File: src/rtl/alu_cmd_sequencer_if.sv
// rtl/alu_cmd_sequencer_if.sv - command/result handshake bundle for alu_cmd_sequencer
//
// Purpose : groups the command channel (valid/ready + opcode/operand) and the
//           result channel (valid/ready + data) of the ALU command sequencer.
// Modports:
//   master - controller side: drives commands, consumes results
//   slave  - sequencer side: accepts commands, produces results
// Signals :
//   cmd_valid   master->slave  command present
//   cmd_ready   slave->master  sequencer can accept a command
//   cmd_op      master->slave  ALU opcode (OP_W)
//   cmd_operand master->slave  B operand (DATA_W)
//   res_valid   slave->master  result available
//   res_ready   master->slave  consumer accepts result
//   res_data    slave->master  result (DATA_W)

interface alu_cmd_sequencer_if #(
    parameter int DATA_W = 4,
    parameter int OP_W   = 3
);
    logic              cmd_valid;
    logic              cmd_ready;
    logic [OP_W-1:0]   cmd_op;
    logic [DATA_W-1:0] cmd_operand;
    logic              res_valid;
    logic              res_ready;
    logic [DATA_W-1:0] res_data;

    modport master (
        output cmd_valid, cmd_op, cmd_operand, res_ready,
        input  cmd_ready, res_valid, res_data
    );

    modport slave (
        input  cmd_valid, cmd_op, cmd_operand, res_ready,
        output cmd_ready, res_valid, res_data
    );
endinterface

File: src/rtl/alu_cmd_sequencer.sv
// rtl/alu_cmd_sequencer.sv - accumulator-machine front-end for a combinational ALU
//
// Purpose : accepts opcode+operand commands, drives the external combinational
//           ALU with A = accumulator and B = command operand, captures F back
//           into the accumulator and returns each result over a handshake.
//           Flow per command: IDLE (accept) -> EXEC (ALU evaluated, capture)
//           -> RESP (result held until accepted).
// Ports   :
//   clk        in   system clock, rising edge
//   rst_n      in   asynchronous active-low reset
//   bus        slave modport of alu_cmd_sequencer_if (cmd_* / res_* channels)
//   acc_clear  in   synchronous accumulator clear (wins over EXEC capture)
//   alu_s      out  ALU select (latched opcode)
//   alu_a      out  ALU A (always the accumulator)
//   alu_b      out  ALU B (latched operand)
//   alu_f      in   ALU result
//   res_zero   out  (ALU_SEQ_STATUS_EN only) res_data == 0
//   op_count   out  (ALU_SEQ_STATUS_EN only) saturating count of result handshakes
// Options : define ALU_SEQ_STATUS_EN to add res_zero and op_count.

module alu_cmd_sequencer #(
    parameter int DATA_W = 4,
    parameter int OP_W   = 3
) (
    input  logic                 clk,
    input  logic                 rst_n,
    alu_cmd_sequencer_if.slave   bus,
    input  logic                 acc_clear,
    output logic [OP_W-1:0]      alu_s,
    output logic [DATA_W-1:0]    alu_a,
    output logic [DATA_W-1:0]    alu_b,
    input  logic [DATA_W-1:0]    alu_f
`ifdef ALU_SEQ_STATUS_EN
    ,
    output logic                 res_zero,
    output logic [7:0]           op_count
`endif
);

    typedef enum logic [1:0] {
        ST_IDLE = 2'd0,
        ST_EXEC = 2'd1,
        ST_RESP = 2'd2
    } state_t;

    state_t            state_q,   state_d;
    logic [DATA_W-1:0] acc_q,     acc_d;
    logic [OP_W-1:0]   op_q,      op_d;
    logic [DATA_W-1:0] operand_q, operand_d;

    always_ff @(posedge clk or negedge rst_n) begin
        if (!rst_n) begin
            state_q   <= ST_IDLE;
            acc_q     <= '0;
            op_q      <= '0;
            operand_q <= '0;
        end else begin
            state_q   <= state_d;
            acc_q     <= acc_d;
            op_q      <= op_d;
            operand_q <= operand_d;
        end
    end

    always_comb begin
        state_d       = state_q;
        acc_d         = acc_q;
        op_d          = op_q;
        operand_d     = operand_q;
        bus.cmd_ready = 1'b0;
        bus.res_valid = 1'b0;

        case (state_q)
            ST_IDLE: begin
                bus.cmd_ready = 1'b1;
                if (bus.cmd_valid) begin
                    op_d      = bus.cmd_op;
                    operand_d = bus.cmd_operand;
                    state_d   = ST_EXEC;
                end
            end
            ST_EXEC: begin
                acc_d   = alu_f;
                state_d = ST_RESP;
            end
            ST_RESP: begin
                bus.res_valid = 1'b1;
                if (bus.res_ready) begin
                    state_d = ST_IDLE;
                end
            end
            default: begin
                state_d = ST_IDLE;
            end
        endcase

        // Clear overrides the EXEC capture, so a colliding op reports 0.
        if (acc_clear) begin
            acc_d = '0;
        end
    end

    // The ALU operands hold their latched values outside EXEC; F is only
    // captured in EXEC, so its value elsewhere is irrelevant.
    assign alu_s        = op_q;
    assign alu_b        = operand_q;
    assign alu_a        = acc_q;
    assign bus.res_data = acc_q;

`ifdef ALU_SEQ_STATUS_EN
    logic [7:0] op_count_q, op_count_d;

    always_ff @(posedge clk or negedge rst_n) begin
        if (!rst_n) begin
            op_count_q <= '0;
        end else begin
            op_count_q <= op_count_d;
        end
    end

    always_comb begin
        op_count_d = op_count_q;
        if (state_q == ST_RESP && bus.res_ready && op_count_q != 8'hFF) begin
            op_count_d = op_count_q + 8'd1;
        end
    end

    assign res_zero = (acc_q == '0);
    assign op_count = op_count_q;
`endif

endmodule

File: src/flat_wrapper.sv
// flat-port wrapper written by rule: the top's interface ports become plain ports
module alu_cmd_sequencer_flat 
#(
    parameter int DATA_W = 4,
    parameter int OP_W   = 3
)
  (clk, rst_n, acc_clear, alu_s, alu_a, alu_b, alu_f, bus_cmd_valid, bus_cmd_op, bus_cmd_operand, bus_res_ready, bus_cmd_ready, bus_res_valid, bus_res_data);
  alu_cmd_sequencer_if #(.DATA_W(DATA_W), .OP_W(OP_W)) bus_i ();
  input  logic clk;
  input  logic rst_n;
  input  logic acc_clear;
  output logic [OP_W-1:0] alu_s;
  output logic [DATA_W-1:0] alu_a;
  output logic [DATA_W-1:0] alu_b;
  input  logic [DATA_W-1:0] alu_f;
  input wire logic [$bits(bus_i.cmd_valid)-1:0] bus_cmd_valid;
  input wire logic [$bits(bus_i.cmd_op)-1:0] bus_cmd_op;
  input wire logic [$bits(bus_i.cmd_operand)-1:0] bus_cmd_operand;
  input wire logic [$bits(bus_i.res_ready)-1:0] bus_res_ready;
  output wire logic [$bits(bus_i.cmd_ready)-1:0] bus_cmd_ready;
  output wire logic [$bits(bus_i.res_valid)-1:0] bus_res_valid;
  output wire logic [$bits(bus_i.res_data)-1:0] bus_res_data;
  assign bus_i.cmd_valid = bus_cmd_valid;
  assign bus_i.cmd_op = bus_cmd_op;
  assign bus_i.cmd_operand = bus_cmd_operand;
  assign bus_i.res_ready = bus_res_ready;
  assign bus_cmd_ready = bus_i.cmd_ready;
  assign bus_res_valid = bus_i.res_valid;
  assign bus_res_data = bus_i.res_data;
  alu_cmd_sequencer #(.DATA_W(DATA_W), .OP_W(OP_W)) u_core (.clk(clk), .rst_n(rst_n), .bus(bus_i), .acc_clear(acc_clear), .alu_s(alu_s), .alu_a(alu_a), .alu_b(alu_b), .alu_f(alu_f));
endmodule
File: config.mk
export PLATFORM = ihp-sg13g2
export DESIGN_NAME = alu_cmd_sequencer_flat
export DESIGN_NICKNAME = d
export VERILOG_FILES = /design/src/rtl/alu_cmd_sequencer_if.sv /design/src/rtl/alu_cmd_sequencer.sv /design/src/flat_wrapper.sv
export SDC_FILE = /design/constraint.sdc
export NUM_CORES = 1
export LEC_CHECK = 0
export ABC_AREA = 0
export BUFFER_PORTS_ARGS = -buffer_cell sg13g2_buf_4
export CORE_AREA = 17 17 80 83
export CTS_CLUSTER_DIAMETER = 200
export CTS_CLUSTER_SIZE = 4
export DETAILED_ROUTE_END_ITERATION = 16
export DIE_AREA = 0 0 97 100
export HOLD_SLACK_MARGIN = 0.15
export SYNTH_ARGS = -nofsm -noshare
export SYNTH_HDL_FRONTEND = slang
export SYNTH_SLANG_ARGS = --single-unit
File: constraint.sdc
create_clock -name clk -period 0.8 [get_ports clk]
set_clock_uncertainty 0.05 [all_clocks]
set_input_delay 0.2 -clock clk [delete_from_list [all_inputs] [get_ports clk]]
set_output_delay 0.2 -clock clk [all_outputs]
set_load 0.005 [all_outputs]
## Word-level counts from Yosys, hierarchy flattened

Index checks and enable logic that the tools add are counted.

| word-level totals | value |
|---|---|
| bits in registers | 13 |
| input bits | 16 |
| output and inout bits | 17 |
| logic and storage cells | 19 |

| cells by class | value |
|---|---|
| eq/ne operators | 4 |
| mux-type cells | 7 |
| reduce and logical (&&, ||, !) cells | 4 |

Operators by type and width:

| kind | count |
|---|---|
| $mux W4 | 2 |
| $pmux W2 S3 | 1 |
| $mux W2 | 2 |
| $ne A2 B2 Y1 const B | 2 |
| $reduce_and A2 Y1 | 2 |
| $eq A2 B1 Y1 const B | 1 |
| $eq A2 B2 Y1 const B | 1 |
| $logic_not A2 Y1 | 1 |
| $mux W1 | 2 |
| $reduce_bool A2 Y1 | 1 |

## Logic depth before layout (Yosys ltp)

Gate-level depths: netlist of the first run.

| logic depth | value |
|---|---|
| depth after elaboration | 3 |
| depth in mapped cells | 3 |
| mapped depth without buffers | 3 |

## Worst setup path before layout of the first run

No wires, ideal clock.

| path | value |
|---|---|
| kind | flip-flop to flip-flop |
| start | register u_core.state_q[1] |
| end | register u_core.operand_q[0] (netlist: u_core.alu_b[0]) |
| setup time | 118 ps |
| data arrival time | 547 ps |
| required time | 632 ps |
| setup slack | 85 ps |
| stages on the path, launching flop included | 4 |
| cells stage by stage | dfrbpq_1 -> nor2_2 -> nand2_2 -> mux2_1 |

| on the way | value |
|---|---|
| longest elaborated chain between the ends | 2 |

RTL lines:

| element | RTL line | source |
|---|---|---|
| start, declared | alu_cmd_sequencer.sv:46 | `state_t state_q, state_d;` |
| start signal, assigned | alu_cmd_sequencer.sv:58 | `state_q <= state_d;` |
| $logic_not A2 Y1 | alu_cmd_sequencer.sv:73 | `case (state_q)` |
| $reduce_and A2 Y1 (no source line) | -- |  |
| end signal, assigned | alu_cmd_sequencer.sv:61 | `operand_q <= operand_d;` |
| end, declared | alu_cmd_sequencer.sv:49 | `logic [DATA_W-1:0] operand_q, operand_d;` |

Every way passes these cells.
A chain may end at the register's enable or synchronous reset.

## Final worst setup path of the first run

| path | value |
|---|---|
| start | register u_core.state_q[1] |
| end | output port bus_res_valid |

| on the way | value |
|---|---|
| longest elaborated chain between the ends | 2 |

RTL lines:

| element | RTL line | source |
|---|---|---|
| $eq A2 B2 Y1 | alu_cmd_sequencer.sv:73 |  |
| $mux W1 | alu_cmd_sequencer.sv:73 |  |
| end, declared | flat_wrapper.sv:21 | `output wire logic [$bits(bus_i.res_valid)-1:0] bus_res_valid;` |

Every way passes these cells.

==> impl_metrics.env, run 1 <==
export IMPL_metal2_length_um=1140
export IMPL_taps=0
export IMPL_yosysWarnings=1
export IMPL_vias=428
export IMPL_maxSlewHeadroom_pct=95.8
export IMPL_drive_above_1_share_pct=51.1
export IMPL_port_buffers=32
export IMPL_dp_cells=73
export IMPL_powerDensity_nw_per_um2=1450
export IMPL_fin_crit_sh_pct=106
export IMPL_crit_family="flip-flops"
export IMPL_max_clock_path_buffers=2
export IMPL_leakage_nw=151
export IMPL_max_stage_delay_ns=0.21
export IMPL_violations="negative setup slack"
export IMPL_finalHoldViolations=0
export IMPL_cts_clk_slew_worst_paths_ns=0.07
export IMPL_gr_total_overflow=0
export IMPL_setup_ws_ns=-0.0481
export IMPL_rr_worst_depth=4
export IMPL_fillers=219
export IMPL_worst_path_buf_inv=1
export IMPL_dp_slack_ns=0.00933
export IMPL_p_sw_w=0.000479
export IMPL_final_core_util_pct=42.8
export IMPL_grt_use_total_pct=3.39
export IMPL_antenna_found_initial=0
export IMPL_final_common_cell="buf_4"
export IMPL_dr_wl_metal3_um=1060
export IMPL_hold_path_class="in -> reg"
export IMPL_hold_ws_ns=0.164
export IMPL_routed_wl_um=2210
export IMPL_dpl_cell_area_sq_um=1400
export IMPL_end_kind="output pin"
export IMPL_layout_common_cells="buf_4, dfrbpq_1, nand2_1, mux2_1, dlygate4sd3_1"
export IMPL_numCtsBuffers=3
export IMPL_start_util_pct=25.4
export IMPL_rows=16
export IMPL_grt_pass1_vias=470
export IMPL_grt_max_degree=9
export IMPL_n_antenna_cell=0
export IMPL_clk_latency_ns=0.16
export IMPL_pwr_share_clk_pct=8.6
export IMPL_finalSetupViolations=2
export IMPL_wire_per_inst_um=25.1
export IMPL_cp_num_cells=2
export IMPL_nets=105
export IMPL_rsz0062_at_grt="yes"
export IMPL_slew_violations=0
export IMPL_max_slew_worst_pin_slew_ns=0.105
export IMPL_cts_sinks=13
export IMPL_cp_cell_sequence="nor2b_2, buf_4"
export IMPL_cts_root_buffer_cell="buf_2"
export IMPL_seq_area_frac_synth_pct=66.5
export IMPL_io_pins=33
export IMPL_gp_congestion=0.473
export IMPL_ys_types=10
export IMPL_start_kind="flip-flop"
export IMPL_drc=0
export IMPL_grt_util_metal2_pct=8.15
export IMPL_synth_nets=60
export IMPL_dpl_hpwl_um=1800
export IMPL_instances_no_fill=88
export IMPL_yosys_area_top_type_share_pct=66.5
export IMPL_die_x_um=97
export IMPL_ys_seq_elements=13
export IMPL_switching_share_pct=20.5
export IMPL_slowest_stage="dfrbpq_2"
export IMPL_first_iter_violations=22
export IMPL_outcome="finished, violations left"
export IMPL_core_area_sq_um=3770
export IMPL_dieArea_sq_um=9700
export IMPL_period_minus_slack_ns=0.848
export IMPL_netlist_instances=44
export IMPL_cts_tree="done"
export IMPL_cts_max_level=1
export IMPL_holdPathStages=2
export IMPL_ir_worst_vdd_uv=12100
export IMPL_criticalPathCategory="reg -> out"
export IMPL_ant_nets=0
export IMPL_netlist_area_sq_um=958
export IMPL_p_int_w=0.00186
export IMPL_grt_pass1_wl_um=3350
export IMPL_drv_cap=0
export IMPL_die_h_um=100
export IMPL_worst_ep_required_time_ns=0.55
export IMPL_cp_max_fo=3
export IMPL_postLayoutCellArea_sq_um=1610
export IMPL_p_comb_share_pct=34.9
export IMPL_grt_util_metal3_pct=5.73
export IMPL_route_metal4_wl_um=14
export IMPL_arrival_ns=0.60
export IMPL_synth_area_per_cell_sq_um=21.8
export IMPL_dr_pass1_iters=4
export IMPL_syn_to_final_growth_pct=68.6
export IMPL_clock_fmax_ghz=1.18
export IMPL_synth_area_leader_cell="dfrbpq_1"
export IMPL_seqPwrFrac_pct=56.6
export IMPL_grt_use_metal4_pct=0
export IMPL_drv_fanout=0
export IMPL_vias_per_cell=4.86
export IMPL_synth_area_leaders="dfrbpq_1, mux2_1, nand2_1, a21oi_1, buf_1"
export IMPL_busiest_layer="Metal2"
cell type report:
type / instances / area (sq um) / area share [%]
sequential: 13 / 640 / 39.7
timing repair buffer: 44 / 633 / 39.2
clock inverter: 1 / 5.44 / 0.337
clock buffer: 3 / 27.2 / 1.69
inverter: 1 / 5.44 / 0.337
multi-input combinational: 26 / 303 / 18.8
Yosys cell counts:
master and count:
a21oi_1 4, nor2_2 1, dfrbpq_1 13, nand2_1 9, nand2b_1 2, nor2b_1 2, nand2_2 1, mux2_1 7
inv_1 1, buf_1 4
final timing paths:
| path | slack, ns | from | to |
|---|---|---|---|
| worst max-delay path | -0.05 | u_core.state_q[1] | bus_res_valid |
| worst min-delay path | 0.16 | bus_cmd_op[2] | u_core.alu_s[2] |
| worst max register to register | 0.03 | u_core.state_q[0] | u_core.alu_a[1] |
| worst min register to register | 0.28 | u_core.alu_a[1] | u_core.alu_a[1] |
| max in group asynchronous | 0.34 | rst_n | u_core.alu_s[0] |
| min in group asynchronous | 0.19 | rst_n | u_core.alu_a[0] |
state kept, by name (all words and copies together) (netlist names):
name / flops
u_core.alu_s: 3
u_core.alu_a: 4
u_core.state_q: 2
u_core.alu_b: 4
power by group through the flow:
stage / logic [W] / clock network (W) / registers, W
after floorplan: 0.000273 / 0 / 0.00131
after global placement: 0.000705 / 0 / 0.00134
after detailed placement: 0.000711 / 0 / 0.00134
after CTS: 0.000768 / 0.000204 / 0.00133
after global routing: 0.000877 / 0.000236 / 0.00135
final: 0.000817 / 0.000201 / 0.00133
metal layers:
metal	vias to the layer above	part of all wire (%)
Metal5	-	0
Metal4	0	0.63
Metal3	5	48
Metal2	184	52
Metal1	239	-
what timing repair did:
item	4_1_cts	5_1_grt
setup buffers	3	1
hold buffers	5	2
pin swaps	1	3
endpoints found under the hold margin	4	2
setup endpoints to repair	3	13
resized for setup	3	3
kinds of logic (layout without fill, tap and decap cells):
| logic type | count (synthesis) | after routing | share of synthesized area [%] |
|---|---|---|---|
| AO/OA/AOI/OAI | 4 | 4 | 3.79 |
| buffers and inverters | 5 | 49 | 3.60 |
| flip-flops | 13 | 13 | 66.5 |
| multiplexers | 7 | 7 | 13.3 |
| AND/OR/NAND/NOR | 15 | 15 | 12.9 |
per-stage QoR:
step                      TNS [ns]  total power (W)
after floorplan                  0          0.00159
after global placement           0          0.00204
after detailed placement         0          0.00205
after CTS                  -0.0549          0.00230
after global routing        -0.190          0.00247
final                      -0.0503          0.00234
Note: power is estimated with default switching activity, not from simulation.
==> inputs of run 2 (changes only) <==
Settings changed: SETUP_SLACK_MARGIN set to 0.02.
==> run 2 against run 1 <==
Net effect: the flow still finishes with violations (negative setup slack); setup slack about the same; non-clock buffer count up 1; total power down 0.20%; sequential power about the same; clock power about the same; cell area up 0.22%; highest routed layer unchanged.
==> impl_metrics.env, run 2 (same netlist as run 1, synthesis figures left out) <==
export IMPL_dieArea_sq_um=9700
export IMPL_finalHoldViolations=0
export IMPL_dpl_hpwl_um=1800
export IMPL_drv_fanout=0
export IMPL_outcome="finished, violations left"
export IMPL_cts_max_level=1
export IMPL_vias=432
export IMPL_wire_per_inst_um=25.5
export IMPL_grt_pass1_vias=476
export IMPL_clk_latency_ns=0.16
export IMPL_ant_nets=0
export IMPL_rows=16
export IMPL_numCtsBuffers=3
export IMPL_start_util_pct=25.4
export IMPL_start_kind="flip-flop"
export IMPL_violations="negative setup slack"
export IMPL_taps=0
export IMPL_max_slew_worst_pin_slew_ns=0.104
export IMPL_worst_path_buf_inv=1
export IMPL_end_kind="output pin"
export IMPL_first_iter_violations=30
export IMPL_dr_pass1_iters=4
export IMPL_cp_max_fo=3
export IMPL_io_pins=33
export IMPL_drive_above_1_share_pct=53.9
export IMPL_cts_root_buffer_cell="buf_2"
export IMPL_total_power_w=0.00234
export IMPL_final_common_cell="buf_4"
export IMPL_layout_common_cells="buf_4, nand2_1, dfrbpq_1, mux2_1, dlygate4sd3_1"
export IMPL_slew_violations=0
export IMPL_grt_max_degree=9
export IMPL_die_h_um=100
export IMPL_max_stage_delay_ns=0.21
export IMPL_drc=0
export IMPL_die_x_um=97
export IMPL_cts_clk_slew_worst_paths_ns=0.07
export IMPL_maxSlewHeadroom_pct=95.9
export IMPL_period_minus_slack_ns=0.848
export IMPL_worst_ep_required_time_ns=0.55
export IMPL_gp_congestion=0.473
export IMPL_powerDensity_nw_per_um2=1440
export IMPL_slowest_stage="dfrbpq_2"
export IMPL_max_clock_path_buffers=2
export IMPL_core_area_sq_um=3770
export IMPL_hold_path_class="in -> reg"
export IMPL_vias_per_cell=4.85
export IMPL_arrival_ns=0.60
export IMPL_routed_wl_um=2270
export IMPL_final_core_util_pct=42.9
export IMPL_nets=106
export IMPL_port_buffers=32
export IMPL_rsz0062_at_grt="yes"
export IMPL_grt_use_total_pct=3.43
export IMPL_instances_no_fill=89
export IMPL_leakage_nw=150
export IMPL_grt_pass1_wl_um=3400
export IMPL_criticalPathCategory="reg -> out"
export IMPL_setup_ws_ns=-0.0478
export IMPL_finalSetupViolations=2
export IMPL_fin_crit_sh_pct=106
export IMPL_dp_cells=73
export IMPL_cts_tree="done"
export IMPL_clock_fmax_ghz=1.18
export IMPL_cts_sinks=13
export IMPL_syn_to_final_growth_pct=68.9
export IMPL_crit_family="flip-flops"
export IMPL_fillers=223
export IMPL_gr_total_overflow=0
export IMPL_tns_ns=-0.0501
export IMPL_antenna_found_initial=0
export IMPL_cp_cell_sequence="nor2b_2, buf_4"
export IMPL_drv_cap=0
export IMPL_n_antenna_cell=0
export IMPL_ir_worst_vdd_uv=12100
## run 2: cell types whose count changed in the layout (fill, tap and decap cells not counted), sizes merged
cell / change
buf: +1
## run 2: stage by stage
stage          hold WS (ns)  area (sq um)  setup slack (ns)
2_1_floorplan         0.203           958            0.0850
6_report              0.165          1620           -0.0478
4_1_cts               0.162          1570           -0.0379
5_1_grt               0.148          1620           -0.0952
3_3_place_gp          0.253          1400            0.0465
3_5_place_dp          0.259          1400           0.00933
## run 2: where the power goes
part           switching (W)  internal, W  total [W]
logic               0.000253     0.000553   0.000807
registers           0.000105      0.00123    0.00133
clock network       0.000121    0.0000789   0.000200
## run 2: metal layers
metal   vias up  wire (um)  GRT usage [%]
Metal5        -          0              0
Metal4        0         14              0
Metal3        5       1060           5.73
Metal2      185       1190           8.36
Metal1      242          -              -
## run 2: final cells by class
type	instances	area, sq um	share of cell area [%]
clock inverter	1	5.44	0.336
clock buffer	3	27.2	1.68
sequential	13	646	39.9
timing repair buffer	45	631	39.0
multi-input combinational	26	303	18.7
inverter	1	5.44	0.336
## run 2: repair_timing
item | in CTS | in global routing
hold endpoints to repair | 4 | 2
hold buffers | 5 | 2
pin swaps | 2 | 2
setup buffers | 5 | 0
gates resized for setup | 4 | 5
endpoints found under the setup margin | 9 | 13
## run 2: worst reg2reg max path, stage by stage, from the launching register on
cell,delay (ns)
dfrbpq_2,0.22
buf_1,0.09
nor2b_2,0.16
nand2_1,0.08
a21oi_1,0.08
## run 2: worst paths after layout
check | start | end | slack [ns] | cells past startpoint
worst max-delay path | u_core.state_q[1] | bus_res_valid | -0.05 | 2
worst min-delay path | bus_cmd_op[2] | u_core.alu_s[2] | 0.17 | 2
worst max register to register | u_core.state_q[0] | u_core.alu_a[2] | 0.02 | 4
worst min register to register | u_core.alu_a[3] | u_core.alu_a[3] | 0.27 | 2
max in group asynchronous | rst_n | u_core.alu_s[1] | 0.33 | 2
min in group asynchronous | rst_n | u_core.alu_a[0] | 0.19 | 1
==> inputs of run 3 (changes only) <==
Settings changed: ABC_AREA 0 to 1, REMOVE_ABC_BUFFERS set to 1.
==> run 3 against run 2 <==
Net effect: the run still ends with negative setup slack unresolved; global-route usage rose by 0.48 points; maximum frequency grew 1.0%; die area unchanged; setup slack better by 0.0087 ns; critical path depth is 1 higher; total power is 1.1% higher; sequential cell count unchanged; sequential power about the same; largest cell class is now non-clock buffers.
==> impl_metrics.env, run 3 <==
export IMPL_grt_pass1_wl_um=3940
export IMPL_port_buffers=32
export IMPL_gr_total_overflow=0
export IMPL_rows=16
export IMPL_end_kind="output pin"
export IMPL_hold_path_class="in -> reg"
export IMPL_max_clock_path_buffers=2
export IMPL_numCtsBuffers=3
export IMPL_ir_worst_vdd_uv=18300
export IMPL_synth_most_common_cell="nand2_1"
export IMPL_instances_no_fill=112
export IMPL_arrival_ns=0.59
export IMPL_period_minus_slack_ns=0.839
export IMPL_grt_pass1_vias=574
export IMPL_yosysWarnings=1
export IMPL_dpl_cell_area_sq_um=1470
export IMPL_finalHoldViolations=0
export IMPL_rr_worst_depth=5
export IMPL_register_area_sq_um=650
export IMPL_cts_clk_slew_worst_paths_ns=0.08
export IMPL_synthXorXnorAreaFrac_pct=0
export IMPL_ys_types=9
export IMPL_r2r_end="u_core.state_q[0]"
export IMPL_syn_to_final_growth_pct=73.9
export IMPL_seq_area_frac_synth_pct=62.8
export IMPL_nets=129
export IMPL_drv_cap=0
export IMPL_netlist_area_sq_um=1010
export IMPL_die_h_um=100
export IMPL_p_int_w=0.00181
export IMPL_cts_tree="done"
export IMPL_rrSetupSlack_ns=0.02
export IMPL_netlist_instances=61
export IMPL_synth_common_cells="nand2_1, nand3_1, dfrbpq_1"
export IMPL_layout_common_cells="buf_4, nand2_1, nand3_1, dlygate4sd3_1, dfrbpq_2"
export IMPL_n_antenna_cell=0
export IMPL_busiest_layer="Metal2"
export IMPL_powerDensity_nw_per_um2=1340
export IMPL_dp_cells=91
export IMPL_finalSetupViolations=2
export IMPL_routed_wl_um=2470
export IMPL_ys_flop_type="dfrbpq_1"
export IMPL_synth_comb_area_leader="simple AND/OR/NAND/NOR gates"
export IMPL_slew_violations=0
export IMPL_antenna_found_initial=0
export IMPL_synth_compound_area_share_pct=0
export IMPL_pwr_share_clk_pct=9.1
export IMPL_leakage_nw=141
export IMPL_synth_area_leader_cell="dfrbpq_1"
export IMPL_p_sw_w=0.000558
export IMPL_clk_latency_ns=0.18
export IMPL_worstSetupEndpoint="bus_res_valid"
export IMPL_vias_per_cell=4.85
export IMPL_multi_input_comb_area_sq_um=334
export IMPL_grt_use_total_pct=3.91
export IMPL_dr_pass1_iters=4
export IMPL_synth_simple_area_share_pct=32.2
export IMPL_outcome="finished, violations left"
export IMPL_yosys_area_top_type_share_pct=62.8
export IMPL_core_area_sq_um=3770
export IMPL_worst_ep_required_time_ns=0.55
export IMPL_taps=0
export IMPL_criticalPathCategory="reg -> out"
export IMPL_grt_util_metal3_pct=6.19
export IMPL_drc=0
export IMPL_fin_crit_sh_pct=105
export IMPL_vias=543
export IMPL_cts_sinks=13
export IMPL_grt_max_degree=9
export IMPL_rsz0062_at_grt="yes"
export IMPL_final_common_cell="buf_4"
export IMPL_synth_area_leaders="dfrbpq_1, nand2_1, nand3_1, buf_1, inv_1"
export IMPL_cts_max_level=1
export IMPL_synth_mux_area_share_pct=0
export IMPL_grt_use_metal4_pct=0
export IMPL_start_util_pct=26.9
export IMPL_first_iter_violations=30
export IMPL_io_pins=33
export IMPL_synth_area_per_cell_sq_um=16.6
export IMPL_cp_max_fo=3
export IMPL_regToRegStartpoint="u_core.state_q[0]"
export IMPL_gp_congestion=0.535
export IMPL_ys_seq_elements=13
export IMPL_p_comb_share_pct=34.2
export IMPL_max_slew_worst_pin_slew_ns=0.139
export IMPL_fillers=225
export IMPL_clock_fmax_ghz=1.19
export IMPL_drv_fanout=0
export IMPL_die_x_um=97
export IMPL_drive_above_1_share_pct=45.5
export IMPL_grt_util_metal2_pct=10.0
export IMPL_ant_nets=0
export IMPL_violations="negative setup slack"
export IMPL_cts_root_buffer_cell="buf_2"
export IMPL_seqPwrFrac_pct=56.7
export IMPL_dpl_hpwl_um=1910
export IMPL_switching_share_pct=23.6
export IMPL_crit_path_start="u_core.state_q[1]"
export IMPL_dp_slack_ns=0.0520
export IMPL_setup_ws_ns=-0.0391
export IMPL_wire_per_inst_um=22.1
export IMPL_maxSlewHeadroom_pct=94.4
export IMPL_start_kind="flip-flop"
export IMPL_postLayoutCellArea_sq_um=1760
export IMPL_dieArea_sq_um=9700
## run 3: layout make-up
cell class,instances,share of cell area [%]
Multi-Input combinational cell,40,18.9
Sequential cell,13,36.8
Inverter,4,1.44
Timing Repair Buffer,51,40.9
Clock inverter,1,0.309
Clock buffer,3,1.54
## run 3: power groups by stage
stage	Sequential [W]	Combinational, W	Clock, W
2_1_floorplan	0.00131	0.000212	0
3_3_place_gp	0.00132	0.000672	0
3_5_place_dp	0.00133	0.000684	0
4_1_cts	0.00132	0.000756	0.000219
5_1_grt	0.00136	0.000902	0.000250
6_report	0.00134	0.000808	0.000216
## run 3: worst min path at each step
| stage | start | end | depth (start not counted) |
|---|---|---|---|
| after floorplan | u_core.alu_b[0] | u_core.alu_b[0] | 2 |
| after global placement | u_core.alu_s[2] | u_core.alu_s[2] | 2 |
| after detailed placement | u_core.alu_s[2] | u_core.alu_s[2] | 2 |
| after CTS | alu_f[2] | u_core.alu_a[2] | 3 |
| after global routing | bus_cmd_valid | u_core.alu_s[2] | 3 |
| final | bus_cmd_valid | u_core.alu_b[2] | 3 |
## run 3: kinds of logic (layout without fill, tap and decap cells)
| kind of cell | Yosys count | count (layout) |
|---|---|---|
| buffers and inverters | 8 | 59 |
| flip-flops | 13 | 13 |
| AND/OR/NAND/NOR | 40 | 40 |
## run 3: worst max-delay path: stages, from the launching register on
cell      delay, ns
dfrbpq_2       0.22
inv_2          0.04
nor2_2         0.07
buf_8          0.09
## run 3: what timing repair did
| item | 4_1_cts | 5_1_grt |
|---|---|---|
| pin swaps | 2 | 4 |
| hold endpoints to repair | 10 | 1 |
| endpoints found under the setup margin | 2 | 26 |
| hold buffers | 10 | 1 |
| gates resized for setup | 6 | 8 |
| setup buffers | 2 | 4 |
## run 3: per-stage QoR
stage                     hold slack [ns]  util (%)  total power [W]  setup TNS, ns
after global placement              0.233      39.0          0.00199              0
after floorplan                     0.223         -          0.00152              0
after CTS                           0.150      44.9          0.00230        -0.0677
after global routing                0.157      46.7          0.00251         -0.424
final                               0.161      46.7          0.00236        -0.0552
after detailed placement            0.236      39.0          0.00201              0
## run 3: per-layer routing
layer	wire [um]	part of all wire [%]
Metal5	0	0
Metal3	1140	46
Metal4	0	0
Metal2	1330	54
